$ cat src/rtl/ym3438_bus_writer.sv
// ym3438_bus_writer: host-side initiator for the YM3438 CPU pins.
// Each register write request becomes an address write followed by a data write,
// then the bus is paced before the next request is taken.
// Build option: define YM3438_WR_BUSY_POLL_EN to pace by polling the status busy
// flag (with POLL_MAX reads before giving up) instead of a fixed T_WAIT wait.
module ym3438_bus_writer #(
    parameter int T_SETUP  = 2,
    parameter int T_PULSE  = 4,
    parameter int T_HOLD   = 2,
    parameter int T_GAP    = 16,
    parameter int T_WAIT   = 96,
    parameter int POLL_MAX = 255
) (
    input  logic       MCLK,
    input  logic       IC,
    input  logic       req_valid,
    output logic       req_ready,
    input  logic       req_bank,
    input  logic [7:0] req_addr,
    input  logic [7:0] req_data,
    output logic       done,
    output logic       timeout,
    output logic       CS,
    output logic       WR,
    output logic       RD,
    output logic [1:0] ADDRESS,
    output logic [7:0] DATA_o,
    output logic       DATA_oe,
    input  logic [7:0] DATA_i
);

    if (T_SETUP < 1 || T_PULSE < 1 || T_HOLD < 1 || T_GAP < 1 || T_WAIT < 1 || POLL_MAX < 1) begin : g_param_check
        $error("ym3438_bus_writer: every timing parameter must be >= 1");
    end

    typedef enum logic [3:0] {
        S_IDLE,
        S_A_SETUP,
        S_A_STROBE,
        S_A_HOLD,
        S_A_GAP,
        S_D_SETUP,
        S_D_STROBE,
        S_D_HOLD,
        S_WAIT,
        S_P_SETUP,
        S_P_STROBE,
        S_P_HOLD,
        S_P_GAP
    } state_t;

    state_t     state, state_next;
    logic [7:0] count, count_next;
    logic       bank_lat, bank_lat_next;
    logic [7:0] addr_lat, addr_lat_next;
    logic [7:0] data_lat, data_lat_next;
    logic       cs_next, wr_next, rd_next, oe_next;
    logic [1:0] address_next;
    logic [7:0] data_o_next;
    logic       done_next, timeout_next, ready_next;

`ifdef YM3438_WR_BUSY_POLL_EN
    logic       busy, busy_next;
    logic [7:0] poll_count, poll_count_next;
`else
    logic       unused_data_i;
    assign unused_data_i = ^DATA_i;
`endif

    // Next-state logic: sequencing, request latch, and the pin values for the state being entered
    always_comb begin
        state_next    = state;
        count_next    = count;
        bank_lat_next = bank_lat;
        addr_lat_next = addr_lat;
        data_lat_next = data_lat;
`ifdef YM3438_WR_BUSY_POLL_EN
        busy_next       = busy;
        poll_count_next = poll_count;
`endif
        if (state != S_IDLE && count != 8'd0) begin
            count_next = count - 8'd1;
        end

        case (state)
            S_IDLE: begin
                if (req_valid) begin
                    state_next    = S_A_SETUP;
                    count_next    = 8'(T_SETUP - 1);
                    bank_lat_next = req_bank;
                    addr_lat_next = req_addr;
                    data_lat_next = req_data;
                end
            end
            S_A_SETUP: if (count == 8'd0) begin state_next = S_A_STROBE; count_next = 8'(T_PULSE - 1); end
            S_A_STROBE: if (count == 8'd0) begin state_next = S_A_HOLD; count_next = 8'(T_HOLD - 1); end
            S_A_HOLD: if (count == 8'd0) begin state_next = S_A_GAP; count_next = 8'(T_GAP - 1); end
            S_A_GAP: if (count == 8'd0) begin state_next = S_D_SETUP; count_next = 8'(T_SETUP - 1); end
            S_D_SETUP: if (count == 8'd0) begin state_next = S_D_STROBE; count_next = 8'(T_PULSE - 1); end
            S_D_STROBE: if (count == 8'd0) begin state_next = S_D_HOLD; count_next = 8'(T_HOLD - 1); end
            S_D_HOLD: begin
                if (count == 8'd0) begin
`ifdef YM3438_WR_BUSY_POLL_EN
                    state_next      = S_P_SETUP;
                    count_next      = 8'(T_SETUP - 1);
                    poll_count_next = 8'd1;
`else
                    state_next = S_WAIT;
                    count_next = 8'(T_WAIT - 1);
`endif
                end
            end
            S_WAIT: if (count == 8'd0) begin state_next = S_IDLE; count_next = 8'd0; end
`ifdef YM3438_WR_BUSY_POLL_EN
            S_P_SETUP: if (count == 8'd0) begin state_next = S_P_STROBE; count_next = 8'(T_PULSE - 1); end
            S_P_STROBE: begin
                if (count == 8'd0) begin
                    state_next = S_P_HOLD;
                    count_next = 8'(T_HOLD - 1);
                    busy_next  = DATA_i[7];
                end
            end
            S_P_HOLD: begin
                if (count == 8'd0) begin
                    if (busy && poll_count < 8'(POLL_MAX)) begin
                        state_next = S_P_GAP;
                        count_next = 8'(T_GAP - 1);
                    end else begin
                        state_next = S_IDLE;
                        count_next = 8'd0;
                    end
                end
            end
            S_P_GAP: begin
                if (count == 8'd0) begin
                    state_next      = S_P_SETUP;
                    count_next      = 8'(T_SETUP - 1);
                    poll_count_next = poll_count + 8'd1;
                end
            end
`endif
            default: begin
                state_next = S_IDLE;
                count_next = 8'd0;
            end
        endcase

        cs_next      = 1'b1;
        wr_next      = 1'b1;
        rd_next      = 1'b1;
        oe_next      = 1'b0;
        address_next = ADDRESS;
        data_o_next  = DATA_o;
        case (state_next)
            S_A_SETUP, S_A_STROBE, S_A_HOLD: begin
                cs_next      = 1'b0;
                oe_next      = 1'b1;
                address_next = {bank_lat_next, 1'b0};
                data_o_next  = addr_lat_next;
                wr_next      = (state_next != S_A_STROBE);
            end
            S_D_SETUP, S_D_STROBE, S_D_HOLD: begin
                cs_next      = 1'b0;
                oe_next      = 1'b1;
                address_next = {bank_lat_next, 1'b1};
                data_o_next  = data_lat_next;
                wr_next      = (state_next != S_D_STROBE);
            end
`ifdef YM3438_WR_BUSY_POLL_EN
            S_P_SETUP, S_P_STROBE, S_P_HOLD: begin
                cs_next      = 1'b0;
                address_next = 2'b00;
                rd_next      = (state_next != S_P_STROBE);
            end
`endif
            default: ;
        endcase

        ready_next = (state_next == S_IDLE);
`ifdef YM3438_WR_BUSY_POLL_EN
        done_next    = (state_next == S_P_HOLD) && (count_next == 8'd0)
                       && (!busy_next || poll_count_next == 8'(POLL_MAX));
        timeout_next = done_next && busy_next;
`else
        done_next    = (state_next == S_WAIT) && (count_next == 8'd0);
        timeout_next = 1'b0;
`endif
    end

    // State register with registered pin outputs; reset aborts any transaction at once
    always_ff @(posedge MCLK or posedge IC) begin
        if (IC) begin
            state     <= S_IDLE;
            count     <= 8'd0;
            bank_lat  <= 1'b0;
            addr_lat  <= 8'd0;
            data_lat  <= 8'd0;
            CS        <= 1'b1;
            WR        <= 1'b1;
            RD        <= 1'b1;
            ADDRESS   <= 2'b00;
            DATA_o    <= 8'd0;
            DATA_oe   <= 1'b0;
            req_ready <= 1'b1;
            done      <= 1'b0;
            timeout   <= 1'b0;
`ifdef YM3438_WR_BUSY_POLL_EN
            busy       <= 1'b0;
            poll_count <= 8'd0;
`endif
        end else begin
            state     <= state_next;
            count     <= count_next;
            bank_lat  <= bank_lat_next;
            addr_lat  <= addr_lat_next;
            data_lat  <= data_lat_next;
            CS        <= cs_next;
            WR        <= wr_next;
            RD        <= rd_next;
            ADDRESS   <= address_next;
            DATA_o    <= data_o_next;
            DATA_oe   <= oe_next;
            req_ready <= ready_next;
            done      <= done_next;
            timeout   <= timeout_next;
`ifdef YM3438_WR_BUSY_POLL_EN
            busy       <= busy_next;
            poll_count <= poll_count_next;
`endif
        end
    end

endmodule

$ cat config.mk
export PLATFORM = asap7
export DESIGN_NAME = ym3438_bus_writer
export DESIGN_NICKNAME = d
export VERILOG_FILES = /design/src/rtl/ym3438_bus_writer.sv
export SDC_FILE = /design/constraint.sdc
export NUM_CORES = 1
export LEC_CHECK = 0
export ABC_AREA = 1
export BUFFER_PORTS_ARGS = -buffer_cell BUFx2_ASAP7_75t_R
export CORE_AREA = 1.5 1.5 9.2 12.4
export CORNER = BC
export DETAILED_ROUTE_END_ITERATION = 8
export DIE_AREA = 0 0 10.7 13.9
export PLACE_DENSITY = 0.72
export SLEW_MARGIN = 25
export SYNTH_ARGS = -nofsm -noshare
export SYNTH_HDL_FRONTEND = slang
export SYNTH_SLANG_ARGS = --single-unit
$ cat constraint.sdc
# times in ps, capacitances in fF
create_clock -name MCLK -period 230 [get_ports MCLK]
set_input_delay 34.5 -clock MCLK [delete_from_list [all_inputs] [get_ports MCLK]]
set_output_delay 34.5 -clock MCLK [all_outputs]
set_load 2 [all_outputs]
Word level (Yosys, flattened, before mapping) --
Index checks and enable logic that the tools add are counted.
Storage, ports and cells: bits of input ports 28, word-level logic and storage cells 73, register bits after elaboration 44
Operators by class: muxes and demuxes 29, equal/unequal tests 17, $add $sub $neg 1, reductions and logical operators 14
Operators with widths (count):
- 8-bit two-way mux | 11
- 8-bit case mux with 6 select lines | 1
- 4-bit two-way mux | 9
- 4-bit case mux with 9 select lines | 1
- 4-bit by 3-bit equality test with 1-bit output, second input constant | 7
- 4-bit by 2-bit equality test with 1-bit output, second input constant | 4
- 8-bit logical NOT | 2
- 8-bit case mux with 2 select lines | 1
- 3-bit OR reduction | 3
- 4-bit by 1-bit equality test with 1-bit output, second input constant | 2
- 4-bit equality test, second input constant | 2
- 4-bit logical NOT | 2
- 8-bit nonzero test | 1
- 8-bit by 1-bit subtractor with 8-bit output, second input constant | 1
- 6-bit OR reduction | 1
- 1-bit two-way mux | 4
- 4-bit by 2-bit != test with 1-bit output, second input constant | 1
- 4-bit by 3-bit != test with 1-bit output, second input constant | 1
- 2-bit case mux with 2 select lines | 1
- 4-bit nonzero test | 1
- 1-bit logical AND | 2
- 1-bit case mux with 2 select lines | 1
- 2-bit nonzero test | 1
- 2-bit OR reduction | 1

Depth between registers and ports, before layout --
Gate-level depths: netlist (run 1).
depth in word-level cells 7, depth in mapped cells 12, mapped depth without buffers 11

Least setup slack after synthesis (run 1) --
No wires, ideal clock.
kind register to register, start point register count[0], end point register DATA_o[5], required time 214.8 ps, path buffers 1, path slack -9.9 ps, cell stages (with the launch flop) 12, clock period less this slack 239.9 ps, library setup time 15.2 ps, arrival 224.7 ps, cell sequence DFFASRHQNx1 > NAND2x2 > NOR2x2 > AND2x2 > NAND2x1 > NOR2x1 > NOR2x1 > NOR2x1 > BUFx3 > NOR2x1 > AOI21x1 > AOI21x1
Between the ends: cells in the longest elaborated chain, start to end 6, elaborated cells on any way between the ends 20, classes of those cells eq/ne (6); mux (10); reduce/logical (4)
RTL lines:
- start, declared | line 53 | logic [7:0] count, count_next;
- start signal, assigned | line 213 | count <= count_next;
- 8-bit logical NOT *
- 4-bit two-way mux, or another cell as far along | line 113 | S_WAIT: if (count == 8'd0) begin state_next = S_IDLE; count_next = 8'd0; end
- 4-bit case mux with 9 select lines * | line 85 | case (state)
- via state_next[2] | line 52 | state_t state, state_next;
- 4-bit by 3-bit equality test with 1-bit output, or another cell as far along | line 154 | case (state_next)
- 3-bit OR reduction
- 8-bit case mux with 2 select lines or 2-bit nonzero test (tied branches)
- end signal, assigned | line 221 | DATA_o <= data_o_next;
- end, declared | line 27 | output logic [7:0] DATA_o,
Mark *: on every way through the listed nets, which the timed path passes. The rest lies on a longest branch. A chain may end at the register's enable or synchronous reset.

Final worst setup path (run 1) --
start point register state[0], end point register DATA_o[2]
Between the ends: elaborated cells on any way between the ends 31, classes of those cells eq/ne (14); mux (13); reduce/logical (4)
RTL lines:
- start, declared | line 52
- start signal, assigned | line 212 | state <= state_next;
- 4-bit logical NOT | line 85
- 8-bit two-way mux | line 85
- via data_lat_next[2] | line 56 | logic [7:0] data_lat, data_lat_next;
- 8-bit case mux with 2 select lines | line 154
The timed path passes the listed nets, and every way through them passes these cells.

==> results of run 1 <==
==> metal layers <==
metal  global-route usage, %  share of wire (%)
M6                         0                  0
M7                         0                  0
M2                      11.7                 32
M3                      14.8                 58
M4                      1.82                6.2
M5                      2.09                3.7
==> area by class of cell <==
| cell class | count | area share, % |
|---|---|---|
| multi-input cells | 183 | 39.7 |
| flip-flops and latches | 44 | 34.0 |
| repair buffers | 65 | 10.9 |
| inverters | 57 | 5.23 |
| well taps | 78 | 4.63 |
| tie cells | 46 | 4.10 |
| clock buffers | 6 | 1.10 |
| clock inverters | 2 | 0.356 |
==> cell families after synthesis <==
group / share of synthesized area (%)
AND/OR/NAND/NOR: 29.6
AO/OA/AOI/OAI: 17.0
flip-flops: 41.8
buffers and inverters: 9.36
other: 0.219
XOR/XNOR: 2.01
==> worst reg2reg max path, stage by stage, from the launching register on <==
cell,delay [ps]
DFFASRHQNx1,62
NAND2x1,24
NOR2x2,21
NAND2x2,15
BUFx3,26
NOR2x1,15
AO21x1,17
INVx1,10
OAI22x1,11
OAI21x1,10
==> state kept, by name, summed over array words and instances (netlist names) <==
| register | cells |
|---|---|
| DATA_o | 8 |
| addr_lat | 8 |
| count | 8 |
| data_lat | 8 |
| state | 4 |
| ADDRESS | 2 |
| CS | 1 |
| DATA_oe | 1 |
| WR | 1 |
| bank_lat | 1 |
| done | 1 |
| req_ready | 1 |
==> synthesized netlist by cell type (2+ instances only) <==
master       instances
NAND2x2             11
XNOR2x2              2
BUFx3                4
AND2x2               5
INVx2                3
DFFASRHQNx1         44
NAND2x1             39
NOR2x2               5
NOR3x1               4
AOI21x1             13
AND3x1               2
BUFx12f              2
XOR2x2               3
INVx1               53
AO21x1              21
OAI21x1             17
NOR2x1              43
OAI22x1              7
BUFx2                4
OA21x2               3
NAND3x1              4
==> what timing repair did <==
item,CTS,global route
gates resized for setup,0,1
endpoints found under the setup margin,0,11
setup buffers,0,8
==> power by group <==
part / leakage [nW] / switching (mW) / internal [mW] / total, mW
Clock: 0.500 / 0.101 / 0.0559 / 0.157
Combinational: 18.7 / 0.954 / 0.647 / 1.60
Sequential: 5.06 / 0.0657 / 0.480 / 0.545
==> worst max-delay path by stage <==
stage / endpoint / slack, ps / depth (start not counted)
final: DATA_o[2] / 5 / 9
after global routing: DATA_o[6] / -2 / 11
after CTS: DATA_o[5] / 3 / 11
after detailed placement: DATA_o[5] / 10 / 11
after global placement: DATA_o[5] / 12 / 11
after floorplan: ADDRESS[0] / -4 / 10
==> through the flow <==
stage               TNS [ps]  cells  area [sq um]
floorplan              -25.9    340          41.9
global placement           0    465          47.6
detailed placement         0    465          47.6
CTS                        0    473          48.3
global route           -3.85    481          49.1
finish                     0    481          49.1
==> reports/qor.csv, run 1 <==
stage,metric,value,unit
run_status,outcome,"finished, final reports clean",
critical_path,timing.rr.start,state[0],
synthesis,yosysWarnings,1,
route,vias,2627,
grt,grt_pass1_vias,2652,
layout,layout-drive-gt1-share,27.0,%
floorplanning,io_pins,45,
sta,finalCritPeriodShare,97.7,%
sta,rsz0062_at_grt,true,
critical_path,cp_max_fo,15,
route,drt-initial-drc-count,45,
synthesis,synthFlopType,DFFASRHQNx1,
route,m3_wirelength,417,um
floorplanning,rows,39,
floorplanning,die_w,10.7,um
route,drc,0,
place,dp_hpwl,591,um
layout,regArea,16.7,sq um
critical_path,critPathBufInv,2,
route,firstDrtPassIters,4,
sta,fmax,4450,MHz
sta,relSlewSlack,79.5,%
cts,cts.sinks,44,
place,pre_cts_ws,9.52,ps
place,portBuffers,34,
critical_path,worstSetupStartpointType,flip-flop,
critical_path,criticalPathCategory,flip-flop to flip-flop,
cts,clock_latency,41,ps
route,wl_m4,45,um
synthesis,synth_top_area_share,41.8,%
floorplanning,start_util,49.4,%
route,drt-total-wl,725,um
critical_path,crit_start,state[0],
layout,final_common_cell,INVx1,
cts,path_clk_slew,32,ps
layout,syn_to_final_growth,23.2,%
sta,fin_worst_skew,3.82,ps
sta,hold_viol,0,
power,ir_drop,9.70,mV
layout,final_nets,430,
grt,grt_pass1_wl,1.21,mm
critical_path,crit_arrival,252,ps
min_path,min_path_type,input port to async pin,
power,p_per_area,46900,nW/um^2
layout,diodes,0,
synthesis,synth_area_leaders,"DFFASRHQNx1 42%, NOR2x1 9.4%, NAND2x1 8.6%, INVx1 5.8%, OAI21x1 5.0%",
route,wl_m2,235,um
critical_path,critPathCaptureType,flip-flop,
critical_path,slowest_delay,62,ps
sta,whs,1.26,ps
sta,setup_viol,0,
cts,cts_buffers,5,
grt,overflow,0,
route,wl_per_cell,1.51,um
route,vias_per_cell,5.46,
critical_path,cp_top_family,simple AND/OR/NAND/NOR gates,
sta,worst_pin_slew,65.5,ps
sta,fin_crit,225,ps
layout,layout_common_cells,"53 x INVx1, 45 x TIEHIx1, 44 x DFFASRHQNx1, 43 x NOR2x1, 39 x BUFx2",
grt,grt_max_degree,19,
critical_path,cp_cell_sequence,NAND2x1 > NOR2x2 > NAND2x2 > BUFx3 > NOR2x1 > AO21x1 > INVx1 > OAI22x1 > OAI21x1,
synthesis,synth_seq_cells,44,
floorplanning,core,80.7,sq um
synthesis,async_reset_ff_share,100,%
cts,htreeDepth,2,
layout,multi_input_area,19.5,sq um
synthesis,synth.largest_area_cell,DFFASRHQNx1,
flow_run,maxCapViolations,0,
critical_path,r2r_cells,9,
route,antenna_left,0,
synthesis,ys_seq_area_share,41.8,%
critical_path,crit_slowest_cell,DFFASRHQNx1,
cts,max-clock-path-buffers,2,
grt,grtUsageTotal,6.33,%
cts,postCtsHoldBufs,0,
critical_path,required,258,ps
layout,n_fill_cell,482,
power,p_leak,24.3,nW
synthesis,syn_area,39.9,sq um
cts,cts_tree,done,
cts,cts_root_buf,BUFx2,
layout,final_util,60.8,%
power,power,2.30,mW
sta,worst_slack,5.26,ps
floorplanning,die-area,149,sq um
sta,drv_slew,0,
critical_path,timing.rr.end,DATA_o[2],
place,finalWeightedCongestion,0.561,
floorplanning,die_y,13.9,um
synthesis,syn_area_per_cell,0.135,sq um
synthesis,synthCells,296,
critical_path,r2r_slack,5,ps
synthesis,synth_cell_type_count,28,
Power figures use the tool's default switching activity.
==> inputs of run 2 (changes only) <==
--- a/config.mk
+++ b/config.mk
@@ -5,13 +5,13 @@
 export SDC_FILE = /design/constraint.sdc
 export NUM_CORES = 1
 export LEC_CHECK = 0
-export ABC_AREA = 1
 export BUFFER_PORTS_ARGS = -buffer_cell BUFx2_ASAP7_75t_R
-export CORE_AREA = 1.5 1.5 9.2 12.4
+export CORE_AREA = 1.5 1.5 8.6 11.6
 export CORNER = BC
+export CTS_CLUSTER_SIZE = 24
 export DETAILED_ROUTE_END_ITERATION = 8
-export DIE_AREA = 0 0 10.7 13.9
-export PLACE_DENSITY = 0.72
+export DIE_AREA = 0 0 10.1 13.1
+export PLACE_DENSITY = 0.73
 export SLEW_MARGIN = 25
 export SYNTH_ARGS = -nofsm -noshare
 export SYNTH_HDL_FRONTEND = slang
==> run 2 against run 1 <==
Compared with the run above: worst setup slack better by 1.4 ps; sequential power up 0.7%; synthesized area down 14%; hold slack better by 3.8 ps; non-clock buffer count down 12; clock power down 20%; via count down 11%; fmax up 0.64%; critical path depth down 3; die area down 11%; register-to-register slack about the same; critical path type unchanged; highest routed layer unchanged.
==> reports/qor.csv, run 2 <==
stage,metric,value,unit,change
critical_path,r2r_slack,7,ps,about the same
sta,finalCritPeriodShare,97.1,%,-0.62 points
synthesis,ys_seq_area_share,48.7,%,+6.8 points
critical_path,required,257,ps,about the same
cts,cts_tree,done,,
floorplanning,die_w,10.1,um,-5.6%
cts,cts.sinks,44,,unchanged
critical_path,timing.rr.end,DATA_o[1],,
sta,fin_crit,223,ps,-1.44 ps
synthesis,synth_area_leaders,"DFFASRHQNx1 49%, OAI21x1 7.8%, NOR2x1 5.1%, AO21x1 3.6%, OA211x2 3.4%",,
grt,grtUsageTotal,5.86,%,-0.48 points
place,finalWeightedCongestion,0.526,,-6.2%
critical_path,crit_arrival,250,ps,-2 ps
cts,cts_root_buf,BUFx2,,
sta,relSlewSlack,68.4,%,-11 points
critical_path,timing.rr.start,state[3],,
floorplanning,rows,36,,-7.7%
floorplanning,die-area,132,sq um,-11%
cts,max-clock-path-buffers,2,,unchanged
critical_path,crit_slowest_cell,DFFASRHQNx1,,
cts,htreeDepth,2,,unchanged
min_path,min_path_type,input port to flip-flop,,
critical_path,critPathCaptureType,flip-flop,,
floorplanning,core,68.8,sq um,-15%
cts,clock_latency,40,ps,about the same
layout,final_common_cell,TIEHIx1,,
cts,path_clk_slew,29,ps,-3 ps
synthesis,syn_area_per_cell,0.149,sq um,+11%
grt,grt_max_degree,32,,+13
place,dp_hpwl,475,um,-20%
floorplanning,die_y,13.1,um,-5.8%
sta,hold_viol,0,,unchanged
layout,diodes,0,,unchanged
critical_path,crit_start,state[3],,
sta,drv_slew,0,,unchanged
cts,cts_buffers,5,,unchanged
power,ir_drop,8.38,mV,-14%
grt,grt_pass1_vias,2282,,-14%
sta,rsz0062_at_grt,false,,
critical_path,criticalPathCategory,flip-flop to flip-flop,,
place,portBuffers,34,,unchanged
layout,n_fill_cell,397,,-18%
route,wl_per_cell,1.54,um,+2.4%
sta,worst_pin_slew,101,ps,+35.7 ps
floorplanning,io_pins,45,,unchanged
route,vias,2326,,-11%
cts,cts_setup_buffers,0,,unchanged
critical_path,cp_max_fo,31,,+16
sta,setup_viol,0,,unchanged
grt,grt_pass1_wl,1.00,mm,-17%
route,firstDrtPassIters,4,,unchanged
route,vias_per_cell,5.96,,+9.2%
flow_run,maxCapViolations,0,,unchanged
synthesis,synthFlopType,DFFASRHQNx1,,
run_status,outcome,"finished, final reports clean",,
critical_path,cp_cell_sequence,AND5x1 > BUFx6f > NAND2x1 > OA211x2 > OR3x1 > OAI21x1,,
route,drt-initial-drc-count,63,,+40%
critical_path,worstSetupStartpointType,flip-flop,,
synthesis,syn_area,34.3,sq um,-14%
critical_path,slowest_delay,62,ps,about the same
layout,syn_to_final_growth,21.2,%,
synthesis,synthCells,230,,-22%
power,p_leak,19.4,nW,-20%
route,drt-total-wl,602,um,-17%
critical_path,r2r_cells,6,,-3
layout,final_nets,346,,-20%
sta,finalSetupTns,0,ps,unchanged
synthesis,synth_seq_cells,44,,unchanged
layout,layout_common_cells,"45 x TIEHIx1, 44 x DFFASRHQNx1, 39 x BUFx2, 26 x INVx1, 23 x OAI21x1",,
synthesis,synth.largest_area_cell,DFFASRHQNx1,,
grt,overflow,0,,unchanged
synthesis,synth_cell_type_count,37,,+32%
synthesis,synth_top_area_share,48.7,%,+6.8 points
floorplanning,start_util,49.9,%,+0.48 points
synthesis,async_reset_ff_share,100,%,unchanged
sta,fmax,4480,MHz,+0.64%
synthesis,yosys-top-cells-count,"44 x DFFASRHQNx1, 26 x INVx1, 23 x OAI21x1",,
power,p_per_area,39800,nW/um^2,-15%
synthesis,yosysMostFrequentCell,DFFASRHQNx1,,
cts,postCtsHoldBufs,0,,unchanged
power,power,1.65,mW,-28%
cts,post_cts_resized,0,,unchanged
route,antenna_left,0,,unchanged
critical_path,endpoint,DATA_o[1],,
sta,fin_worst_skew,4.01,ps,+0.186 ps
route,drc,0,,unchanged
layout,layout-drive-gt1-share,30.2,%,+3.1 points
synthesis,yosysWarnings,1,,unchanged
-- run 2: changes by cell type after synthesis, moves of 9 or more --
| cell | previous run | this run |
|---|---|---|
| INVx1 | 53 | 26 |
| NAND2x1 | 39 | 12 |
| NOR2x1 | 43 | 20 |
| AOI21x1 | 13 | 2 |
| OR3x1 | 1 | 12 |
| OA211x2 | 0 | 10 |
| NAND2x2 | 11 | 2 |
-- run 2: critical path: cells and delay by family, from the launching register on --
kind                   cells  cell delay, ps
AND/OR/NAND/NOR            3              75
flip-flops                 1              62
AO/OA/AOI/OAI              2              37
buffers and inverters      1              24
-- run 2: cell type report --
type / instances / area [sq um] / area share (%)
Sequential cell: 44 / 16.7 / 40.2
Multi-Input combinational cell: 141 / 14.8 / 35.6
Clock inverter: 2 / 0.146 / 0.351
Tie cell: 46 / 2.01 / 4.84
Inverter: 27 / 1.20 / 2.88
Tap cell: 72 / 2.10 / 5.05
Clock buffer: 5 / 0.365 / 0.878
Timing Repair Buffer: 53 / 4.26 / 10.2
-- run 2: kinds of logic (layout without fill, tap and decap cells) --
family                    after synthesis  in the layout  synth area share (%)
AOI/OAI and AO/OA                      61             61                  19.9
xor gates and xnor gates                4              4                  1.91
buffers and inverters                  43             87                  7.95
DFF                                    44             44                  48.7
other                                   2             46                 0.255
and+or+nand+nor                        76             76                  21.3
-- run 2: layer usage --
metal | wire [um] | track usage (%) | up-vias | share of wire (%)
M2 | 217 | 11.8 | 1303 | 36
M7 | 0 | 0 | - | 0
M6 | 0 | 0 | 0 | 0
M3 | 324 | 13.0 | 102 | 54
M1 | - | - | 898 | -
M4 | 34 | 1.40 | 23 | 5.6
M5 | 25 | 2.14 | 0 | 4.2
-- run 2: worst min-delay path by stage --
stage	slack, ps	endpoint	from	cells past startpoint
global route	3	addr_lat[1]	req_addr[1]	2
CTS	5	addr_lat[3]	req_addr[3]	2
detailed placement	38	data_lat[0]	data_lat[0]	1
finish	5	addr_lat[6]	req_addr[6]	2
global placement	37	data_lat[7]	data_lat[7]	1
floorplan	36	data_lat[7]	data_lat[7]	1
-- run 2: per-stage QoR --
stage          utilization, %  setup slack, ps  hold WS, ps  std cells  cell area (sq um)
2_1_floorplan               -             6.63         36.3        274               36.2
3_3_place_gp             59.7             14.0         37.1        383               41.0
3_5_place_dp             59.7             14.5         37.5        383               41.0
4_1_cts                  60.4             9.75         4.59        390               41.5
5_1_grt                  60.4             1.94         2.52        390               41.5
6_report                 60.4             6.70         5.08        390               41.5
-- run 2: where the power goes --
group          switching (mW)  internal (mW)  leakage (nW)
Clock                  0.0917         0.0345         0.315
Sequential             0.0878          0.461          4.99
Combinational           0.510          0.466          14.1
==> inputs of run 3 (changes only) <==
==> constraint.sdc (replaced) <==
# times in ps, capacitances in fF
create_clock -name MCLK -period 230 [get_ports MCLK]
set_input_delay 46 -clock MCLK [delete_from_list [all_inputs] [get_ports MCLK]]
set_output_delay 46 -clock MCLK [all_outputs]
set_load 2 [all_outputs]
==> run 3 against run 2 <==
Compared with the run above: clock skew down 0.27 ps; die area is the same; largest cell class unchanged; cell area up 0.35%; worst setup slack got worse by 1.5 ps; critical endpoint is now done; non-clock buffer count rose by 1; sequential share of layout area fell by 0.14 points.
==> reports/qor.csv, run 3 (synthesized netlist as in run 2, its figures left out) <==
stage,metric,value,unit,change
layout,syn_to_final_growth,21.6,%,
layout,diodes,0,,unchanged
sta,relSlewSlack,68.8,%,+0.43 points
sta,finalSetupTns,0,ps,unchanged
cts,path_clk_slew,31,ps,about the same
cts,cts_buffers,5,,unchanged
critical_path,cp_max_fo,8,,-74%
power,p_seq_share,33.4,%,+0.2 points
grt,grtUsageTotal,5.88,%,+0.022 points
critical_path,critPathBufInv,0,,-1
sta,setup_viol,0,,unchanged
place,portBuffers,34,,unchanged
place,dp_hpwl,480,um,+0.93%
route,vias,2316,,-0.43%
critical_path,crit_arrival,251,ps,about the same
floorplanning,die-area,132,sq um,unchanged
place,finalWeightedCongestion,0.516,,-1.8%
place,dpl_cell_area,41.2,sq um,+0.36%
power,p_clk_share,7.7,%,about the same
power,intPower,965,uW,+0.35%
grt,grt_pass1_vias,2267,,-0.66%
power,power.switching,689,uW,about the same
critical_path,criticalPathCategory,flip-flop to flip-flop,,
floorplanning,rows,36,,unchanged
layout,finalInstanceArea,41.7,sq um,+0.35%
sta,fin_worst_skew,3.74,ps,-0.270 ps
min_path,min_path_type,input port to flip-flop,,
cts,cts_tree,done,,
cts,htreeDepth,2,,unchanged
critical_path,cp_cell_sequence,AND3x2 > XNOR2x1 > OA22x2 > AO22x2 > AND4x1 > AND5x1,,
route,wl_m4,32,um,-5.9%
power,sw_frac_of_total,41.7,%,-0.11 points
sta,finalCritPeriodShare,97.8,%,+0.67 points
cts,cts_root_buf,BUFx2,,
sta,fmax,4450,MHz,-0.68%
cts,cts_setup_buffers,0,,unchanged
cts,postCtsHoldBufs,0,,unchanged
route,wl_m2,215,um,-0.92%
route,wl_per_cell,1.54,um,-0.42%
route,drt-total-wl,601,um,-0.17%
sta,fin_crit,225,ps,+1.54 ps
flow_run,maxCapViolations,0,,unchanged
floorplanning,core,68.8,sq um,unchanged
floorplanning,die_w,10.1,um,unchanged
sta,hold_viol,0,,unchanged
critical_path,worstSetupStartpointType,flip-flop,,
layout,final_nets,347,,+0.29%
power,comb_power_share,58.9,%,-0.2 points
route,drc,0,,unchanged
run_status,outcome,"finished, final reports clean",,
cts,cts.sinks,44,,unchanged
power,ir_drop,7.39,mV,-12%
grt,overflow,0,,unchanged
layout,layout_common_cells,"45 x TIEHIx1, 44 x DFFASRHQNx1, 39 x BUFx2, 26 x INVx1, 23 x OAI21x1",,
route,firstDrtPassIters,4,,unchanged
floorplanning,io_pins,45,,unchanged
sta,worst_pin_slew,99.8,ps,-1.37 ps
route,antenna_left,0,,unchanged
sta,drv_slew,0,,unchanged
critical_path,critPathCaptureType,flip-flop,,
critical_path,required,256,ps,about the same
layout,layout-drive-gt1-share,30.4,%,+0.22 points
route,drt-initial-drc-count,60,,-4.8%
sta,rsz0062_at_grt,false,,
floorplanning,die_y,13.1,um,unchanged
cts,clock_latency,40,ps,about the same
grt,grt_max_degree,20,,-38%
critical_path,crit_slowest_cell,DFFASRHQNx1,,
layout,final_common_cell,TIEHIx1,,
cts,post_cts_resized,0,,unchanged
route,m3_wirelength,330,um,+1.9%
power,p_per_area,39700,nW/um^2,-0.19%
grt,grt_pass1_wl,1.00,mm,-0.30%
critical_path,cp_top_family,simple AND/OR/NAND/NOR gates,,
power,p_leak,19.6,nW,+0.91%
cts,max-clock-path-buffers,2,,unchanged
sta,whs,16.2,ps,+11.1 ps
route,vias_per_cell,5.92,,-0.68%
critical_path,slowest_delay,62,ps,about the same
floorplanning,start_util,49.9,%,unchanged
[run 3: cell count changes in the layout (fill, tap and decap cells not counted)]
cell	change
BUFx6f	+1
[run 3: per-layer routing]
layer | GRT usage [%] | vias up | part of all wire (%)
M1 | - | 901 | -
M2 | 11.8 | 1304 | 36
M3 | 13.2 | 88 | 55
M4 | 1.43 | 23 | 5.3
M5 | 1.94 | 0 | 3.7
M6 | 0 | 0 | 0
M7 | 0 | - | 0
[run 3: power by group through the flow]
stage                     Combinational [mW]  Clock [mW]  Sequential [mW]
final                                  0.974       0.127            0.553
after global routing                    1.02       0.138            0.562
after CTS                              0.978       0.130            0.554
after detailed placement               0.976           0            0.563
after global placement                 0.967           0            0.561
after floorplan                        0.853           0            0.544
[run 3: final cells by class]
| cell class | instances | area [sq um] |
|---|---|---|
| clock buffer | 5 | 0.365 |
| inverter | 27 | 1.20 |
| multi-input combinational | 141 | 14.8 |
| clock inverter | 2 | 0.146 |
| timing repair buffer | 54 | 4.40 |
| fill | 399 | 27.1 |
| tap | 72 | 2.10 |
| tie | 46 | 2.01 |
| sequential | 44 | 16.7 |
[run 3: through the flow]
step | worst slack (ps) | std cells | util, % | total power [mW]
after global routing | 1.89 | 391 | 60.6 | 1.72
after detailed placement | 10.9 | 384 | 59.9 | 1.54
after floorplan | 6.63 | 274 | - | 1.40
after global placement | 11.1 | 384 | 59.9 | 1.53
after CTS | 6.52 | 391 | 60.6 | 1.66
final | 5.16 | 391 | 60.6 | 1.65
[run 3: final timing paths]
path	from	end	slack, ps	depth (start not counted)
worst max register to register	state[0]	done	5	6
min in group asynchronous	IC	data_lat[0]	23	2
worst max-delay path	state[0]	done	5	6
worst min-delay path	req_addr[4]	addr_lat[4]	16	2
max in group asynchronous	IC	state[1]	146	3
worst min register to register	data_lat[6]	data_lat[6]	38	1
